This design was run with a modified .lib file in place of the original IHP SG13G2 PDK's. Gate delays, capacitances and power were changed (see the excerpt below), so these are not the results of the original IHP SG13G2. The PDK's .lef, .gds and wire RC files are unchanged.

## src/rtl/kamus_ex_unit.sv

```systemverilog
`default_nettype none
// ============================================================================
// kamus_ex_unit : handshaked execute stage with iterative multiply/divide
// Rev 1.0
// ============================================================================
module kamus_ex_unit #(
  parameter int XLEN = 32,
  parameter int OP_W = 5,
  parameter int EN_M = 1
) (
  input  logic            clk_i,
  input  logic            rst_i,
  input  logic            flush_i,
  input  logic            in_valid_i,
  output logic            in_ready_o,
  input  logic [OP_W-1:0] op_i,
  input  logic            imm_used_i,
  input  logic [XLEN-1:0] rs1_i,
  input  logic [XLEN-1:0] rs2_i,
  input  logic [XLEN-1:0] imm_i,
  input  logic [XLEN-1:0] pc_i,
  output logic            out_valid_o,
  input  logic            out_ready_i,
  output logic [XLEN-1:0] result_o,
  output logic            busy_o
);

  localparam int SHW = $clog2(XLEN);
  localparam int CW  = $clog2(XLEN) + 1;
  localparam bit c_M_EN = (EN_M != 0);

  localparam logic [OP_W-1:0] c_OP_ADD    = OP_W'(0);
  localparam logic [OP_W-1:0] c_OP_SUB    = OP_W'(1);
  localparam logic [OP_W-1:0] c_OP_SLT    = OP_W'(2);
  localparam logic [OP_W-1:0] c_OP_SLTU   = OP_W'(3);
  localparam logic [OP_W-1:0] c_OP_XOR    = OP_W'(4);
  localparam logic [OP_W-1:0] c_OP_OR     = OP_W'(5);
  localparam logic [OP_W-1:0] c_OP_AND    = OP_W'(6);
  localparam logic [OP_W-1:0] c_OP_SLL    = OP_W'(7);
  localparam logic [OP_W-1:0] c_OP_SRL    = OP_W'(8);
  localparam logic [OP_W-1:0] c_OP_SRA    = OP_W'(9);
  localparam logic [OP_W-1:0] c_OP_LUI    = OP_W'(10);
  localparam logic [OP_W-1:0] c_OP_AUIPC  = OP_W'(11);
  localparam logic [OP_W-1:0] c_OP_JAL    = OP_W'(12);
  localparam logic [OP_W-1:0] c_OP_MUL    = OP_W'(13);
  localparam logic [OP_W-1:0] c_OP_MULH   = OP_W'(14);
  localparam logic [OP_W-1:0] c_OP_MULHSU = OP_W'(15);
  localparam logic [OP_W-1:0] c_OP_MULHU  = OP_W'(16);
  localparam logic [OP_W-1:0] c_OP_DIV    = OP_W'(17);
  localparam logic [OP_W-1:0] c_OP_DIVU   = OP_W'(18);
  localparam logic [OP_W-1:0] c_OP_REM    = OP_W'(19);
  localparam logic [OP_W-1:0] c_OP_REMU   = OP_W'(20);

  typedef enum logic [1:0] {
    S_IDLE = 2'd0,
    S_MUL  = 2'd1,
    S_DIV  = 2'd2,
    S_DONE = 2'd3
  } state_t;

  state_t                r_state;
  state_t                w_state_next;
  logic                  r_out_valid;
  logic [XLEN-1:0]       r_result;
  logic [2*XLEN-1:0]     r_acc;
  logic [XLEN-1:0]       r_opb;
  logic [CW-1:0]         r_cnt;
  logic                  r_neg;
  logic [OP_W-1:0]       r_op;

  logic                  w_in_ready;
  logic                  w_accept;
  logic                  w_is_mul;
  logic                  w_is_div;
  logic                  w_is_m;
  logic [XLEN-1:0]       w_opb;
  logic [SHW-1:0]        w_shamt;
  logic [XLEN-1:0]       w_alu;
  logic                  w_a_signed;
  logic                  w_b_signed;
  logic                  w_a_neg;
  logic                  w_b_neg;
  logic [XLEN-1:0]       w_a_mag;
  logic [XLEN-1:0]       w_b_mag;
  logic                  w_res_neg;
  logic                  w_div_zero;
  logic                  w_div_ovf;
  logic                  w_special;
  logic [XLEN-1:0]       w_special_res;
  logic [XLEN:0]         w_mul_sum;
  logic [2*XLEN-1:0]     w_mul_step;
  logic [XLEN:0]         w_div_shift;
  logic                  w_div_ge;
  logic [XLEN-1:0]       w_div_sub;
  logic [2*XLEN-1:0]     w_div_step;
  logic [2*XLEN-1:0]     w_prod_fix;
  logic [XLEN-1:0]       w_quo_fix;
  logic [XLEN-1:0]       w_rem_fix;
  logic [XLEN-1:0]       w_m_result;

  assign w_in_ready  = (r_state == S_IDLE) && (!r_out_valid || out_ready_i);
  assign w_accept    = in_valid_i && w_in_ready && !flush_i;
  assign in_ready_o  = w_in_ready;
  assign out_valid_o = r_out_valid;
  assign result_o    = r_result;
  assign busy_o      = (r_state == S_MUL) || (r_state == S_DIV);

  assign w_is_mul = (op_i >= c_OP_MUL) && (op_i <= c_OP_MULHU);
  assign w_is_div = (op_i >= c_OP_DIV) && (op_i <= c_OP_REMU);
  assign w_is_m   = w_is_mul || w_is_div;

  // SUB and M-ops always take rs2 even when an immediate is flagged
  assign w_opb   = (imm_used_i && (op_i != c_OP_SUB) && !w_is_m) ? imm_i : rs2_i;
  assign w_shamt = w_opb[SHW-1:0];

  always_comb begin
    w_alu = '0;
    case (op_i)
      c_OP_ADD:   w_alu = rs1_i + w_opb;
      c_OP_SUB:   w_alu = rs1_i - w_opb;
      c_OP_SLT:   w_alu = {{(XLEN-1){1'b0}}, ($signed(rs1_i) < $signed(w_opb))};
      c_OP_SLTU:  w_alu = {{(XLEN-1){1'b0}}, (rs1_i < w_opb)};
      c_OP_XOR:   w_alu = rs1_i ^ w_opb;
      c_OP_OR:    w_alu = rs1_i | w_opb;
      c_OP_AND:   w_alu = rs1_i & w_opb;
      c_OP_SLL:   w_alu = rs1_i << w_shamt;
      c_OP_SRL:   w_alu = rs1_i >> w_shamt;
      c_OP_SRA:   w_alu = $unsigned($signed(rs1_i) >>> w_shamt);
      c_OP_LUI:   w_alu = imm_i;
      c_OP_AUIPC: w_alu = pc_i + imm_i;
      c_OP_JAL:   w_alu = pc_i + XLEN'(4);
      default:    w_alu = '0;
    endcase
  end

  assign w_a_signed = (op_i == c_OP_MULH) || (op_i == c_OP_MULHSU) ||
                      (op_i == c_OP_DIV)  || (op_i == c_OP_REM);
  assign w_b_signed = (op_i == c_OP_MULH) || (op_i == c_OP_DIV) || (op_i == c_OP_REM);
  assign w_a_neg    = w_a_signed && rs1_i[XLEN-1];
  assign w_b_neg    = w_b_signed && rs2_i[XLEN-1];
  assign w_a_mag    = w_a_neg ? (-rs1_i) : rs1_i;
  assign w_b_mag    = w_b_neg ? (-rs2_i) : rs2_i;
  // Remainder follows the dividend sign; everything else follows the XOR
  assign w_res_neg  = (op_i == c_OP_REM) ? w_a_neg : (w_a_neg ^ w_b_neg);

  assign w_div_zero = (rs2_i == '0);
  assign w_div_ovf  = ((op_i == c_OP_DIV) || (op_i == c_OP_REM)) &&
                      (rs1_i == {1'b1, {(XLEN-1){1'b0}}}) && (rs2_i == '1);
  assign w_special  = w_is_div && (w_div_zero || w_div_ovf);

  always_comb begin
    w_special_res = '0;
    if (w_div_zero) begin
      w_special_res = ((op_i == c_OP_DIV) || (op_i == c_OP_DIVU)) ? '1 : rs1_i;
    end else if (w_div_ovf) begin
      w_special_res = (op_i == c_OP_DIV) ? rs1_i : '0;
    end
  end

  // Shift-add: multiplier sits in the low half and is consumed LSB first
  assign w_mul_sum  = {1'b0, r_acc[2*XLEN-1:XLEN]} + {1'b0, (r_acc[0] ? r_opb : '0)};
  assign w_mul_step = {w_mul_sum, r_acc[XLEN-1:1]};

  // Restoring divide: high half is the partial remainder, low half shifts
  // the dividend out and the quotient bits in
  assign w_div_shift = {r_acc[2*XLEN-1:XLEN], r_acc[XLEN-1]};
  assign w_div_ge    = (w_div_shift >= {1'b0, r_opb});
  assign w_div_sub   = w_div_shift[XLEN-1:0] - r_opb;
  assign w_div_step  = {(w_div_ge ? w_div_sub : w_div_shift[XLEN-1:0]),
                        r_acc[XLEN-2:0], w_div_ge};

  assign w_prod_fix = r_neg ? (-r_acc) : r_acc;
  assign w_quo_fix  = r_neg ? (-r_acc[XLEN-1:0]) : r_acc[XLEN-1:0];
  assign w_rem_fix  = r_neg ? (-r_acc[2*XLEN-1:XLEN]) : r_acc[2*XLEN-1:XLEN];

  always_comb begin
    w_m_result = '0;
    case (r_op)
      c_OP_MUL:                           w_m_result = w_prod_fix[XLEN-1:0];
      c_OP_MULH, c_OP_MULHSU, c_OP_MULHU: w_m_result = w_prod_fix[2*XLEN-1:XLEN];
      c_OP_DIV, c_OP_DIVU:                w_m_result = w_quo_fix;
      c_OP_REM, c_OP_REMU:                w_m_result = w_rem_fix;
      default:                            w_m_result = '0;
    endcase
  end

  always_comb begin
    w_state_next = r_state;
    case (r_state)
      S_IDLE: begin
        if (w_accept && c_M_EN && w_is_mul) begin
          w_state_next = S_MUL;
        end else if (w_accept && c_M_EN && w_is_div && !w_special) begin
          w_state_next = S_DIV;
        end
      end
      S_MUL, S_DIV: begin
        if (r_cnt == CW'(1)) begin
          w_state_next = S_DONE;
        end
      end
      S_DONE:  w_state_next = S_IDLE;
      default: w_state_next = S_IDLE;
    endcase
    if (flush_i) begin
      w_state_next = S_IDLE;
    end
  end

  always_ff @(posedge clk_i or posedge rst_i) begin
    if (rst_i) begin
      r_state <= S_IDLE;
    end else begin
      r_state <= w_state_next;
    end
  end

  always_ff @(posedge clk_i or posedge rst_i) begin
    if (rst_i) begin
      r_out_valid <= 1'b0;
      r_result    <= '0;
      r_acc       <= '0;
      r_opb       <= '0;
      r_cnt       <= '0;
      r_neg       <= 1'b0;
      r_op        <= '0;
    end else if (flush_i) begin
      r_out_valid <= 1'b0;
    end else begin
      case (r_state)
        S_IDLE: begin
          if (w_accept) begin
            if (c_M_EN && w_is_m) begin
              if (w_special) begin
                r_result    <= w_special_res;
                r_out_valid <= 1'b1;
              end else begin
                r_out_valid <= 1'b0;
                r_acc       <= {{XLEN{1'b0}}, (w_is_mul ? w_b_mag : w_a_mag)};
                r_opb       <= w_is_mul ? w_a_mag : w_b_mag;
                r_cnt       <= CW'(XLEN);
                r_neg       <= w_res_neg;
                r_op        <= op_i;
              end
            end else begin
              r_result    <= w_alu;
              r_out_valid <= 1'b1;
            end
          end else if (out_ready_i) begin
            r_out_valid <= 1'b0;
          end
        end
        S_MUL: begin
          r_acc <= w_mul_step;
          r_cnt <= r_cnt - CW'(1);
        end
        S_DIV: begin
          r_acc <= w_div_step;
          r_cnt <= r_cnt - CW'(1);
        end
        S_DONE: begin
          r_result    <= w_m_result;
          r_out_valid <= 1'b1;
        end
        default: r_out_valid <= 1'b0;
      endcase
    end
  end

endmodule
`default_nettype wire

```

## config.mk

```make
export PLATFORM = ihp-sg13g2
export DESIGN_NAME = kamus_ex_unit
export DESIGN_NICKNAME = d
export VERILOG_FILES = /design/src/rtl/kamus_ex_unit.sv
export SDC_FILE = /design/constraint.sdc
export NUM_CORES = 2
export LEC_CHECK = 0
export BUFFER_PORTS_ARGS = -buffer_cell sg13g2_buf_2
export CAP_MARGIN = 10
export CORE_MARGIN = 22
export CORE_UTILIZATION = 57
export CTS_BUF_LIST = sg13g2_buf_16
export CTS_CLUSTER_DIAMETER = 60
export DETAILED_ROUTE_END_ITERATION = 10
export GPL_ROUTABILITY_DRIVEN = 0
export HOLD_SLACK_MARGIN = 0.03
export LIB_FILES = /design/modified/sg13g2_stdcell_typ_1p20V_25C.lib
export PLACE_DENSITY = 0.75
export SKIP_LAST_GASP = 1
export SYNTH_ARGS = -nofsm -noshare
export SYNTH_HDL_FRONTEND = slang
export SYNTH_SLANG_ARGS = --single-unit
export TNS_END_PERCENT = 20
```

## constraint.sdc

```tcl
create_clock -name clk_i -period 8.6 [get_ports clk_i]
set_clock_uncertainty 0.2 [all_clocks]
set_input_delay 0.86 -clock clk_i [delete_from_list [all_inputs] [get_ports clk_i]]
set_output_delay 0.86 -clock clk_i [all_outputs]
set_load 0.02 [all_outputs]
```

## ihp-sg13g2_excerpts/config.mk

```make
# Excerpt of ihp-sg13g2/config.mk
# A value set with ?= is a default, which the design's own settings replace.
export DONT_USE_CELLS += \
sg13g2_lgcp_1 \
sg13g2_sighold \
sg13g2_slgcp_1 \
sg13g2_dfrbp_2
export CORE_MARGIN ?= 17.5
export PLACE_DENSITY ?= 0.65
export MIN_ROUTING_LAYER    ?= Metal2
export MAX_ROUTING_LAYER    ?= Metal5
```

## ihp-sg13g2_excerpts/tech.lef

```lef
# Excerpt of ihp-sg13g2/lef/sg13g2_tech.lef
LAYER Metal2
  TYPE ROUTING ;
  DIRECTION VERTICAL ;
  PITCH 0.48 ;
  WIDTH 0.20 ;
END Metal2
LAYER Metal3
  TYPE ROUTING ;
  DIRECTION HORIZONTAL ;
  PITCH 0.42 ;
  WIDTH 0.20 ;
END Metal3
LAYER Metal4
  TYPE ROUTING ;
  DIRECTION VERTICAL ;
  PITCH 0.48 ;
  WIDTH 0.20 ;
END Metal4
LAYER Metal5
  TYPE ROUTING ;
  DIRECTION HORIZONTAL ;
  PITCH 0.42 ;
  WIDTH 0.20 ;
END Metal5
# Excerpt of ihp-sg13g2/lef/sg13g2_stdcell.lef
SITE CoreSite
  CLASS CORE ;
  SIZE 0.48 BY 3.78 ;
END CoreSite
```

## ihp-sg13g2_excerpts/setRC.tcl

```tcl
# Excerpt of ihp-sg13g2/setRC.tcl
# Resistance in kohm and capacitance in pF, per um of wire. Final timing uses extracted values instead.
set_layer_rc -layer Metal2 -resistance 2.53519E-03 -capacitance 1.69121E-04
set_layer_rc -layer Metal3 -resistance 1.54329E-03 -capacitance 1.82832E-04
set_layer_rc -layer Metal4 -resistance 6.31424E-04 -capacitance 1.66454E-04
set_layer_rc -layer Metal5 -resistance 6.84051E-04 -capacitance 8.57431E-05
set_wire_rc -signal -resistance 2.07259E-03 -capacitance 1.73072E-04
set_wire_rc -clock -resistance 2.48603E-03 -capacitance 1.44812E-04
```

## ihp-sg13g2_excerpts/modified/cells.lib

```liberty
/* Modified .lib (not the original IHP SG13G2 values) */
/* An excerpt, not the whole library; the values are the modified ones that the flow read. Cells:
   for some kinds of gate, the type with the most instances after synthesis. It also covers part of
   the worst setup path after layout. Some of that path's arcs have their delay table, with only the
   index points near the path's slews and loads. Where several tables fit an arc's edges, the
   slowest sets its delay; tables that set no delay on this path are left out. Further tables are
   examples, with their first few index points only. Everything else is left out. */
/* /design/modified/sg13g2_stdcell_typ_1p20V_25C.lib (modified) */
library (sg13g2_stdcell_typ_1p20V_25C) {
  delay_model : table_lookup;
  capacitive_load_unit (1,pf);
  leakage_power_unit : "1pW";
  time_unit : "1ns";
  voltage_unit : "1V";
  nom_voltage : 1.2;
  power_lut_template (POWER_7x7ds1) {
    variable_1 : input_transition_time;
    variable_2 : total_output_net_capacitance;
  }
  lu_table_template (TIMING_DELAY_7x7ds1) {
    variable_1 : input_net_transition;
    variable_2 : total_output_net_capacitance;
  }
  power_lut_template (passive_POWER_7x1ds1) {
    variable_1 : input_transition_time;
  }
  cell (sg13g2_a21oi_1) {
    area : 9.072;
    cell_leakage_power : 59.528;
    pin (Y) {
      direction : "output";
      function : "!((A1*A2)+B1)";
    }
    pin (A1) {
      direction : "input";
      capacitance : 0.00241114;
    }
    pin (A2) {
      direction : "input";
      capacitance : 0.00243959;
    }
    pin (B1) {
      direction : "input";
      capacitance : 0.00230263;
    }
  }
  cell (sg13g2_a221oi_1) {
    area : 14.5152;
    pin (Y) {
      direction : "output";
      function : "!((A1*A2)+(B1*B2)+C1)";
      timing () {
        related_pin : "A2";
        timing_sense : negative_unate;
        timing_type : combinational;
        when : "(A1 * B1 * !B2 * !C1)";
        cell_rise (TIMING_DELAY_7x7ds1) {
          index_1 ("0.0966, 0.174");
          index_2 ("0.001, 0.0234, 0.039");
          values ( \
            "0.245665, 0.577175, 0.803946", \
            "0.279592, 0.615816, 0.842949" \
          );
        }
      }
    }
    pin (A1) {
      direction : "input";
      capacitance : 0.00237324;
    }
    pin (A2) {
      direction : "input";
      capacitance : 0.00240198;
    }
    pin (B1) {
      direction : "input";
      capacitance : 0.00233962;
    }
    pin (B2) {
      direction : "input";
      capacitance : 0.00241647;
    }
    pin (C1) {
      direction : "input";
      capacitance : 0.00228472;
    }
  }
  cell (sg13g2_and2_1) {
    area : 9.072;
    cell_leakage_power : 90.8226;
    pin (X) {
      direction : "output";
      function : "(A*B)";
    }
    pin (A) {
      direction : "input";
      capacitance : 0.00195777;
    }
    pin (B) {
      direction : "input";
      capacitance : 0.00195281;
    }
  }
  cell (sg13g2_and4_1) {
    area : 14.5152;
    pin (X) {
      direction : "output";
      function : "(A*B*C*D)";
      timing () {
        related_pin : "C";
        timing_sense : positive_unate;
        timing_type : combinational;
        cell_rise (TIMING_DELAY_7x7ds1) {
          index_1 ("0.174, 0.3294");
          index_2 ("0.001, 0.0234");
          values ( \
            "0.27463, 0.399915", \
            "0.324906, 0.454865" \
          );
        }
      }
    }
    pin (A) {
      direction : "input";
      capacitance : 0.00182472;
    }
    pin (B) {
      direction : "input";
      capacitance : 0.00192176;
    }
    pin (C) {
      direction : "input";
      capacitance : 0.00191822;
    }
    pin (D) {
      direction : "input";
      capacitance : 0.00192435;
    }
  }
  cell (sg13g2_buf_1) {
    area : 7.2576;
    cell_leakage_power : 61.7775;
    pin (X) {
      direction : "output";
      function : "A";
    }
    pin (A) {
      direction : "input";
      capacitance : 0.00221812;
    }
  }
  cell (sg13g2_buf_2) {
    area : 9.072;
    pin (X) {
      direction : "output";
      function : "A";
      timing () {
        related_pin : "A";
        timing_sense : positive_unate;
        timing_type : combinational;
        cell_fall (TIMING_DELAY_7x7ds1) {
          index_1 ("0.0186, 0.0966");
          index_2 ("0.001, 0.0468");
          values ( \
            "0.100729, 0.202237", \
            "0.160592, 0.264246" \
          );
        }
      }
    }
    pin (A) {
      direction : "input";
      capacitance : 0.00256687;
    }
  }
  cell (sg13g2_dfrbpq_1) {
    area : 48.9888;
    cell_leakage_power : 541.147;
    pin (Q) {
      direction : "output";
      function : "IQ";
      timing () {
        related_pin : "CLK";
        timing_sense : non_unate;
        timing_type : rising_edge;
        cell_rise (TIMING_DELAY_7x7ds1) {
          index_1 ("0.0186, 0.0966, 0.174");
          index_2 ("0.001, 0.0234, 0.039");
          values ( \
            "0.142244, 0.201616, 0.241034", \
            "0.176434, 0.236329, 0.275852", \
            "0.199792, 0.259578, 0.299091" \
          );
        }
      }
    }
    pin (CLK) {
      direction : "input";
      capacitance : 0.00249271;
      internal_power () {
        rise_power (passive_POWER_7x1ds1) {
          index_1 ("0.0186, 0.0966, 0.174");
          values ( \
            "0.0134771, 0.0130058, 0.013038" \
          );
        }
      }
    }
    pin (D) {
      direction : "input";
      capacitance : 0.00127766;
    }
    pin (RESET_B) {
      direction : "input";
      capacitance : 0.00457799;
    }
    ff (IQ,IQN) {
      clear : "RESET_B'";
      clocked_on : "CLK";
      next_state : "D";
    }
  }
  cell (sg13g2_inv_1) {
    area : 5.4432;
    cell_leakage_power : 37.1719;
    pin (Y) {
      direction : "output";
      function : "!(A)";
      timing () {
        related_pin : "A";
        timing_sense : negative_unate;
        timing_type : combinational;
        cell_rise (TIMING_DELAY_7x7ds1) {
          index_1 ("0.0186, 0.0966");
          index_2 ("0.001, 0.0234");
          values ( \
            "0.0289962, 0.119705", \
            "0.0561651, 0.179604" \
          );
        }
      }
    }
    pin (A) {
      direction : "input";
      capacitance : 0.00298215;
    }
  }
  cell (sg13g2_mux2_1) {
    area : 18.144;
    cell_leakage_power : 211.852;
    pin (X) {
      direction : "output";
      function : "(!S*A0)+(S*A1)";
      timing () {
        related_pin : "S";
        timing_sense : negative_unate;
        timing_type : combinational;
        when : "(A0 * !A1)";
        cell_fall (TIMING_DELAY_7x7ds1) {
          index_1 ("0.174, 0.3294, 0.6408");
          index_2 ("0.001, 0.0234");
          values ( \
            "0.224189, 0.300617", \
            "0.259587, 0.336125", \
            "0.311364, 0.38793" \
          );
        }
      }
    }
    pin (A0) {
      direction : "input";
      capacitance : 0.00228005;
    }
    pin (A1) {
      direction : "input";
      capacitance : 0.00236538;
    }
    pin (S) {
      direction : "input";
      capacitance : 0.00414125;
    }
  }
  cell (sg13g2_nand2_1) {
    area : 7.2576;
    cell_leakage_power : 62.5591;
    pin (Y) {
      direction : "output";
      function : "!(A*B)";
      timing () {
        related_pin : "A";
        timing_sense : negative_unate;
        timing_type : combinational;
        cell_rise (TIMING_DELAY_7x7ds1) {
          index_1 ("0.0186, 0.0966");
          index_2 ("0.001, 0.0234");
          values ( \
            "0.0218093, 0.0833859", \
            "0.0419574, 0.124332" \
          );
        }
      }
    }
    pin (A) {
      direction : "input";
      capacitance : 0.00222217;
    }
    pin (B) {
      direction : "input";
      capacitance : 0.00229315;
    }
  }
  cell (sg13g2_nor2_1) {
    area : 7.2576;
    cell_leakage_power : 91.2159;
    pin (Y) {
      direction : "output";
      function : "!(A+B)";
    }
    pin (A) {
      direction : "input";
      capacitance : 0.00255417;
    }
    pin (B) {
      direction : "input";
      capacitance : 0.00245201;
    }
  }
  cell (sg13g2_nor3_1) {
    area : 9.072;
    pin (Y) {
      direction : "output";
      function : "!(A+B+C)";
      timing () {
        related_pin : "C";
        timing_sense : negative_unate;
        timing_type : combinational;
        cell_rise (TIMING_DELAY_7x7ds1) {
          index_1 ("0.0186, 0.0966");
          index_2 ("0.0234, 0.039, 0.0648");
          values ( \
            "0.304525, 0.467095, 0.735512", \
            "0.339531, 0.502739, 0.771892" \
          );
        }
      }
    }
    pin (A) {
      direction : "input";
      capacitance : 0.00252922;
    }
    pin (B) {
      direction : "input";
      capacitance : 0.0025387;
    }
    pin (C) {
      direction : "input";
      capacitance : 0.00243496;
    }
  }
  cell (sg13g2_o21ai_1) {
    area : 9.072;
    cell_leakage_power : 69.652;
    pin (Y) {
      direction : "output";
      function : "!((A1+A2)*B1)";
      timing () {
        related_pin : "A1";
        timing_sense : negative_unate;
        timing_type : combinational;
        cell_rise (TIMING_DELAY_7x7ds1) {
          index_1 ("0.174, 0.3294");
          index_2 ("0.001, 0.0234");
          values ( \
            "0.136661, 0.340518", \
            "0.168216, 0.401425" \
          );
        }
      }
      internal_power () {
        related_pin : "B1";
        rise_power (POWER_7x7ds1) {
          index_1 ("0.0186, 0.0966, 0.174");
          index_2 ("0.001, 0.0234, 0.039");
          values ( \
            "0.00188149, 0.00245205, 0.00244358", \
            "0.0017111, 0.00218983, 0.00223313", \
            "0.00187584, 0.00202912, 0.00218061" \
          );
        }
      }
    }
    pin (A1) {
      direction : "input";
      capacitance : 0.00252866;
    }
    pin (A2) {
      direction : "input";
      capacitance : 0.00250545;
    }
    pin (B1) {
      direction : "input";
      capacitance : 0.00240722;
    }
  }
  cell (sg13g2_or2_1) {
    area : 9.072;
    cell_leakage_power : 85.0223;
    pin (X) {
      direction : "output";
      function : "(A+B)";
      timing () {
        related_pin : "A";
        timing_sense : positive_unate;
        timing_type : combinational;
        cell_rise (TIMING_DELAY_7x7ds1) {
          index_1 ("0.0186, 0.0966, 0.174");
          index_2 ("0.001, 0.0234");
          values ( \
            "0.0901867, 0.195746", \
            "0.149649, 0.256045", \
            "0.187995, 0.295782" \
          );
        }
      }
    }
    pin (A) {
      direction : "input";
      capacitance : 0.00224656;
    }
    pin (B) {
      direction : "input";
      capacitance : 0.00209038;
    }
  }
  cell (sg13g2_xnor2_1) {
    area : 14.5152;
    cell_leakage_power : 173.343;
    pin (Y) {
      direction : "output";
      function : "!(A^B)";
      timing () {
        related_pin : "A";
        timing_sense : positive_unate;
        timing_type : combinational;
        when : "B";
        cell_fall (TIMING_DELAY_7x7ds1) {
          index_1 ("0.0186, 0.0966, 0.174, 0.3294");
          index_2 ("0.001, 0.0234");
          values ( \
            "0.0797362, 0.188104", \
            "0.119542, 0.228137", \
            "0.145795, 0.254925", \
            "0.1835, 0.293845" \
          );
        }
      }
      internal_power () {
        related_pin : "B";
        rise_power (POWER_7x7ds1) {
          index_1 ("0.0186, 0.0966");
          index_2 ("0.001, 0.0234");
          values ( \
            "0.0093865, 0.00934749", \
            "0.00898861, 0.00917464" \
          );
        }
      }
    }
    pin (A) {
      direction : "input";
      capacitance : 0.00466609;
    }
    pin (B) {
      direction : "input";
      capacitance : 0.0042233;
    }
  }
}
```

The following results are with the modified .lib, not the original.
* After elaboration in Yosys (flattened, before gate mapping)
Index checks and enable logic that the tools add are counted.
** Word-level totals
- Output and inout port bits :: 35
- Bits in registers :: 143
- Input port bits :: 139
- Word-level logic and storage cells :: 162
** Operators by class
- Eq/ne operators :: 39
- $add $sub $neg :: 12
- Mux-type cells :: 40
- Bitwise operators :: 6
- Shifts and indexed selects :: 3
- Reduce and logical (&&, ||, !) cells :: 47
- Order comparisons :: 7
** Operators by type and width (count)
- two-way mux 32 bit :: 16
- one-hot mux 32 bit (13 select lines) :: 1
- two-way mux 64 bit :: 4
- one-hot mux 64 bit (3 select lines) :: 1
- negation 32 bit :: 4
- one-hot mux 32 bit (4 select lines) :: 1
- adder 32 bit :: 2
- == test 32 bit, second input constant :: 2
- < comparator 32 bit :: 2
- negation 64 bit :: 1
- one-hot mux 32 bit (2 select lines) :: 1
- subtractor 32 bit :: 2
- == test 5 x 4 -> 1 bit, second input constant :: 10
- == test 5 bit, second input constant :: 8
- adder 32 x 32 -> 33 bit :: 1
- >= comparator 33 x 32 -> 1 bit :: 1
- adder 32 x 3 -> 32 bit, second input constant :: 1
- bitwise AND 32 bit :: 1
- logical NOT 32 bit :: 1
- OR 32 bit :: 1
- << shifter 32 x 5 -> 32 bit :: 1
- >> shifter 32 x 5 -> 32 bit :: 1
- >>> shifter 32 x 5 -> 32 bit :: 1
- bitwise XOR 32 bit :: 1
- other kinds (36) :: 89

* Logic depth before layout (Yosys ltp)
- Depth in word-level cells :: 12
- Mapped depth :: 28
- Gate-level depth less buffers :: 17

* Worst setup path after synthesis
OpenSTA, ideal clock, no wires.
- Path type :: in2reg
- Start point :: input op_i[1]
- End point :: register r_result[30] (netlist: result_o[30])
- Required time :: 8259 ps
- Setup time :: 141 ps
- Path buffers :: 7
- Cell stages on the path :: 24
- Path slack :: 3208 ps
- Arrival time :: 5051 ps
- Cells stage by stage :: buf_8 -> o21ai_1 -> buf_8 -> mux2_1 -> nor3_1 -> buf_4 -> mux2_1 -> buf_2 -> a221oi_1 -> buf_2 -> o21ai_1 -> a221oi_1 -> buf_2 -> o21ai_1 -> buf_4 -> a21o_1 -> a22oi_1 -> and4_1 -> nor3_2 -> a221oi_1 -> a21oi_2 -> xnor2_1 -> a221oi_1 -> a221oi_1
** On the way
- Word-level cells in the longest chain between the ends :: 11
- Elaborated cells on any way between the ends :: 53
- Classes of those cells :: add/sub (2); order compare (4); eq/ne (17); shift (3); mux (10); bitwise (3); reduce/logical (14)
** Ends and longest elaborated chain
- from (decl) :: line 16 : input logic [OP_W-1:0] op_i,
- >= comparator 5 x 4 -> 1 bit (tied with other cells) :: line 108 : assign w_is_mul = (op_i >= c_OP_MUL) && (op_i <= c_OP_MULHU);
- logical AND 1 bit (on tied branches) :: line 108, 109
- logical OR 1 bit :: line 110 : assign w_is_m = w_is_mul || w_is_div;
- logical NOT 1 bit :: line 113 : assign w_opb = (imm_used_i && (op_i != c_OP_SUB) && !w_is_m) ? imm_i : rs2_i;
- logical AND 1 bit :: line 113
- two-way mux 32 bit :: line 113
- subtractor 32 bit (tied with other cells) :: line 120 : c_OP_SUB: w_alu = rs1_i - w_opb;
- one-hot mux 32 bit (13 select lines) :: line 118 : case (op_i)
- two-way mux 32 bit :: line 233 : if (c_M_EN && w_is_m) begin
- two-way mux 32 bit :: line 232 : if (w_accept) begin
- one-hot mux 32 bit (2 select lines) :: line 230 : case (r_state)
- to (signal assigned) :: line 235 : r_result <= w_special_res;
- to (signal assigned) :: line 246 : r_result <= w_alu;
- to (signal assigned) :: line 262 : r_result <= w_m_result;
- to (decl) :: line 64 : logic [XLEN-1:0] r_result;
Several ways; a longest one is shown, not always the timed one. The select of a mux whose other input is x is not followed.
A chain may end at the register's enable or synchronous reset.

* Worst setup path after layout
- Start point :: input op_i[0]
- End point :: register r_result[30] (netlist: result_o[30])
The elaborated chain is that of the path after synthesis.

* Cells and area after synthesis, for the excerpt's cell types
** Cells by type
- o21ai_1 :: count 629, total area 5706.3 um^2
- buf_1 :: count 550, total area 3991.7 um^2
- nand2_1 :: count 534, total area 3875.6 um^2
- xnor2_1 :: count 322, total area 4673.9 um^2
- nor2_1 :: count 313, total area 2271.6 um^2
- a21oi_1 :: count 270, total area 2449.4 um^2
- a221oi_1 :: count 156, total area 2264.4 um^2
- mux2_1 :: count 147, total area 2667.2 um^2
- dfrbpq_1 :: count 143, total area 7005.4 um^2
- nor3_1 :: count 139, total area 1261.0 um^2
- inv_1 :: count 129, total area 702.2 um^2
- buf_2 :: count 94, total area 852.8 um^2
- and2_1 :: count 80, total area 725.8 um^2
- or2_1 :: count 61, total area 553.4 um^2
- and4_1 :: count 15, total area 217.7 um^2
- types not in the excerpt (23) :: count 850, total area 11443.3 um^2
- all cells :: count 4432, total area 50661.6 um^2

* Worst setup path after layout, arc by arc
Extracted parasitics: loads include the wires, and delays are computed at the effective capacitance, not at the whole load.
** Launch
- Path type :: in2reg
- Arrival at the input port :: 0.8600 ns
** Arcs
- buf_2 :: pins A -> X, edges fall -> fall, wire delay to the input 0.0002 ns, input slew 0.0004 ns, output load 0.0144 pF, cell delay 0.1161 ns, output arrival 0.9763 ns
- buf_1 :: pins A -> X, edges fall -> fall, wire delay to the input 0.0002 ns, input slew 0.0552 ns, output load 0.0377 pF, cell delay 0.2565 ns, output arrival 1.2330 ns
- o21ai_1 :: pins A1 -> Y, edges fall -> rise, wire delay to the input 0.0006 ns, input slew 0.2011 ns, output load 0.0167 pF, cell delay 0.2886 ns, output arrival 1.5223 ns
- mux2_1 :: pins S -> X, edges rise -> fall, wire delay to the input 0.0003 ns, input slew 0.2454 ns, output load 0.0140 pF, cell delay 0.2846 ns, output arrival 1.8072 ns
- nor3_1 :: pins C -> Y, edges fall -> rise, wire delay to the input 0.0002 ns, input slew 0.0775 ns, output load 0.0321 pF, cell delay 0.4218 ns, output arrival 2.2291 ns
- mux2_1 :: pins S -> X, edges rise -> fall, wire delay to the input 0.0006 ns, input slew 0.5033 ns, output load 0.0211 pF, cell delay 0.3571 ns, output arrival 2.5868 ns
- buf_1 :: pins A -> X, edges fall -> fall, wire delay to the input 0.0003 ns, input slew 0.1064 ns, output load 0.0276 pF, cell delay 0.2544 ns, output arrival 2.8416 ns
- a221oi_1 :: pins A2 -> Y, edges fall -> rise, wire delay to the input 0.0002 ns, input slew 0.1517 ns, output load 0.0118 pF, cell delay 0.4317 ns, output arrival 3.2734 ns
- o21ai_1 :: pins A2 -> Y, edges rise -> fall, wire delay to the input 0.0001 ns, input slew 0.3619 ns, output load 0.0067 pF, cell delay 0.1592 ns, output arrival 3.4327 ns
- a221oi_1 :: pins A2 -> Y, edges fall -> rise, wire delay to the input 0.0000 ns, input slew 0.1162 ns, output load 0.0326 pF, cell delay 0.7207 ns, output arrival 4.1534 ns
- o21ai_1 :: pins A2 -> Y, edges rise -> fall, wire delay to the input 0.0009 ns, input slew 0.7536 ns, output load 0.0336 pF, cell delay 0.4759 ns, output arrival 4.6302 ns
- a21o_1 :: pins A1 -> X, edges fall -> fall, wire delay to the input 0.0014 ns, input slew 0.3613 ns, output load 0.0155 pF, cell delay 0.3643 ns, output arrival 4.9959 ns
- a22oi_1 :: pins B1 -> Y, edges fall -> rise, wire delay to the input 0.0004 ns, input slew 0.1141 ns, output load 0.0100 pF, cell delay 0.2454 ns, output arrival 5.2416 ns
- and4_1 :: pins C -> X, edges rise -> rise, wire delay to the input 0.0001 ns, input slew 0.2256 ns, output load 0.0059 pF, cell delay 0.3188 ns, output arrival 5.5606 ns
- nor3_2 :: pins A -> Y, edges rise -> fall, wire delay to the input 0.0000 ns, input slew 0.0752 ns, output load 0.0270 pF, cell delay 0.1026 ns, output arrival 5.6632 ns
- a221oi_1 :: pins B2 -> Y, edges fall -> rise, wire delay to the input 0.0004 ns, input slew 0.0934 ns, output load 0.0055 pF, cell delay 0.2901 ns, output arrival 5.9537 ns
- a21oi_2 :: pins A2 -> Y, edges rise -> fall, wire delay to the input 0.0000 ns, input slew 0.2348 ns, output load 0.0122 pF, cell delay 0.2119 ns, output arrival 6.1656 ns
- xnor2_1 :: pins A -> Y, edges fall -> fall, wire delay to the input 0.0001 ns, input slew 0.1268 ns, output load 0.0030 pF, cell delay 0.1393 ns, output arrival 6.3050 ns
- a221oi_1 :: pins B1 -> Y, edges fall -> rise, wire delay to the input 0.0000 ns, input slew 0.0568 ns, output load 0.0048 pF, cell delay 0.2364 ns, output arrival 6.5414 ns
- a221oi_1 :: pins B1 -> Y, edges rise -> fall, wire delay to the input 0.0000 ns, input slew 0.2346 ns, output load 0.0022 pF, cell delay 0.1905 ns, output arrival 6.7320 ns
** At the end point
- Arrival time :: 6.7320 ns
- Required time :: 8.7850 ns
- Path slack :: 2.0530 ns

The following results are with the modified .lib, not the original.
==> impl_metrics.tcl <==
set metrics [dict create \
    hold-path-cell-count 2 \
    syn_to_final_growth_pct 1.407 \
    grt_pass1_vias 29560 \
    critPathTopFamily "compound AO/OA/AOI/OAI gates" \
    ys_types 38 \
    ctsRootBufferMaster "buf_16" \
    io_pins 174 \
    rr_worst_depth 20 \
    ys_seq_area_share_pct 13.83 \
    drc 0 \
    maxCapViolations 0 \
    path_buf_inv 3 \
    path_cells "buf_2 -> buf_1 -> o21ai_1 -> mux2_1 -> nor3_1 -> mux2_1 -> buf_1 -> a221oi_1 -> o21ai_1 -> a221oi_1 -> o21ai_1 -> a21o_1 -> a22oi_1 -> and4_1 -> nor3_2 -> a221oi_1 -> a21oi_2 -> xnor2_1 -> a221oi_1 -> a221oi_1" \
    rows 78 \
    gr-usage-all-layers_pct 15.81 \
    drt_iter0_drc 3502 \
    worst-endpoint-arrival_ns 6.73 \
    wire_per_inst_um 33.63 \
    drive_gt1_share_pct 5.500 \
    cp_data_required_time_ns 8.79 \
    ys_ff_latch 143 \
    max_freq_mhz 152.7 \
    cts_hold_buf 0 \
    clkSinkCount 143 \
    critPathLaunchType "input port" \
    period_needed_ns 6.547 \
    tightest_slew_ns 1.155 \
    critical_path_class "in2reg" \
    design.die.area_mm2 0.1171 \
    coreArea_mm2 0.08774 \
    clk_latency_ns 0.54 \
    viasPerCell 7.439 \
    dr.pass1.iters 5 \
    ir_drop_uv 6485 \
    p_per_area_mw_per_mm2 106.2 \
    grt_antenna_before_repair 0 \
    crit_top_cell "a221oi_1" \
    nets 4508 \
    wirelength_mm 147.4 \
    timing.slew.headroom_pct 53.94 \
    crit_slowest_cell "a221oi_1" \
    final_cell_mix "o21ai_1 (629), nand2_1 (534), buf_1 (440), xnor2_1 (322), nor2_1 (313)" \
    hold_class "reg2reg" \
    tap_cells 0 \
    cpPeakStageDelay_ns 0.72 \
    clockBufferDepth 3 \
    postCtsSetupRepairBufs 0 \
    setup_ws_ns 2.053 \
    cts-resized-gates 0 \
    p_leak_uw 1.800 \
    synth_nets 4571 \
    fillCellCount 5084 \
    die_y_um 342.1 \
    finalMaxSlewViolations 0 \
    end_kind "flop" \
    setup_viol 0 \
    power_uw 5459 \
    io_buffers 173 \
    start_util_pct 57.74 \
    place_ws_ns 1.845 \
    vias 32600 \
    instances_no_fill 4382 \
    synthFlopType "dfrbpq_1" \
    status "complete, but fails checks" \
    antenna_left 0 \
    period_share_pct 76.13 \
    grt_max_degree 17 \
    fin_setup_tns_ns 0 \
    ys_warn_count 1 \
    hold_violations 0 \
    die_w_um 342.1 \
    drv_fanout 1 \
    netlist_instances 4432 \
    grt-ovfl-total 0 \
    grt_first_pass_wirelength_mm 215.2 \
    post_synth.cell_area_avg_um2 11.43 \
    rsz0062_at_grt "no" \
    dp_hpwl_mm 122.7 \
    place_inst 4318 \
    antenna_cells 0 \
    critPathMaxFanout 8 \
    htreeDepth 5 \
    tritoncts "built" \
    layout_commonest_cell "o21ai_1" \
    cts.clk_slew.worst_paths_ns 0.04 \
    numCtsBuffers 49 \
    syn_area_mm2 0.05067 \
    path_depth 20 \
    violations "max-fanout violations" \
]
[worst register-to-register path: stages (launching register included)]
cell      delay [ns]
dfrbpq_1        0.23
inv_1           0.20
a221oi_1        0.47
and4_1          0.37
nand4_1         0.13
nor3_1          0.32
a22oi_1         0.24
nand3_1         0.15
nand3_1         0.13
a221oi_1        0.46
o21ai_1         0.20
a221oi_1        0.35
nor2_1          0.14
a22oi_1         0.27
buf_1           0.39
buf_1           0.35
buf_1           0.38
nand2_1         0.11
xnor2_1         0.12
a221oi_1        0.25
a21oi_1         0.11
[cells by family (layout without fill, tap and decap cells)]
kind of cell / count (synthesis) / count (layout) / share of synthesized area [%]
AND/OR/NAND/NOR: 1566 / 1566 / 26.11
flip-flops: 143 / 143 / 13.83
buffers and inverters: 865 / 815 / 14.07
multiplexers: 199 / 199 / 9.140
XOR/XNOR: 416 / 416 / 11.92
AO/OA/AOI/OAI: 1243 / 1243 / 24.93
[synth_stat cells, types with 52 or more instances]
cell	count	share of area [%]
o21ai_1	629	11
buf_1	550	7.9
nand2_1	534	7.6
xnor2_1	322	9.2
nor2_1	313	4.5
a21oi_1	270	4.8
a221oi_1	156	4.5
mux2_1	147	5.3
dfrbpq_1	143	14
nor3_1	139	2.5
inv_1	129	1.4
nand2b_1	107	1.9
nand3_1	101	1.8
a22oi_1	98	2.1
buf_2	94	1.7
xor2_1	94	2.7
a21o_1	87	2.2
and2_1	80	1.4
nand4_1	62	1.3
or2_1	61	1.1
nor2b_1	52	0.93
[layout make-up]
class	instances	area [um2]	share of cell area, %
Timing Repair Buffer	614	4772	9.288
Sequential cell	143	7005	13.63
Clock buffer	49	2223	4.326
Multi-Input combinational cell	3424	36530	71.11
Inverter	137	763.9	1.487
Clock inverter	15	81.65	0.1589
[path summary, 6_finish.rpt]
kind | start | to | slack [ns]
worst max register to register | r_acc[45] | r_acc[34] | 2.90
max in group asynchronous | rst_i | r_acc[33] | 5.60
min in group asynchronous | rst_i | r_acc[23] | 0.60
worst min register to register | result_o[27] | result_o[27] | 0.07
worst max-delay path | op_i[0] | result_o[30] | 2.05
worst min-delay path | result_o[27] | result_o[27] | 0.07
[routing by layer]
layer	GRT usage [%]	wire (um)
Metal3	23.33	60640
Metal5	0.2561	1747
Metal2	38.51	63500
Metal4	2.984	21460
[stage by stage]
stage	cell area, um2	utilization, %	hold WS (ns)
floorplan	50670	-	0.04723
global placement	49070	55.93	0.06192
detailed placement	49070	55.93	0.06274
CTS	51380	58.55	0.07184
global route	51380	58.55	0.08419
finish	51380	58.55	0.06759
[state kept, by name (all words and copies together), names as in the netlist]
name,flops
out_valid_o,1
r_cnt,6
r_neg,1
result_o,32
r_opb,32
r_acc,64
r_op,5
r_state,2
[power breakdown]
group	internal, uW	switching [uW]
Sequential	1480	204
Combinational	1080	1290
Clock	1110	295
Power figures use the tool's default switching activity.
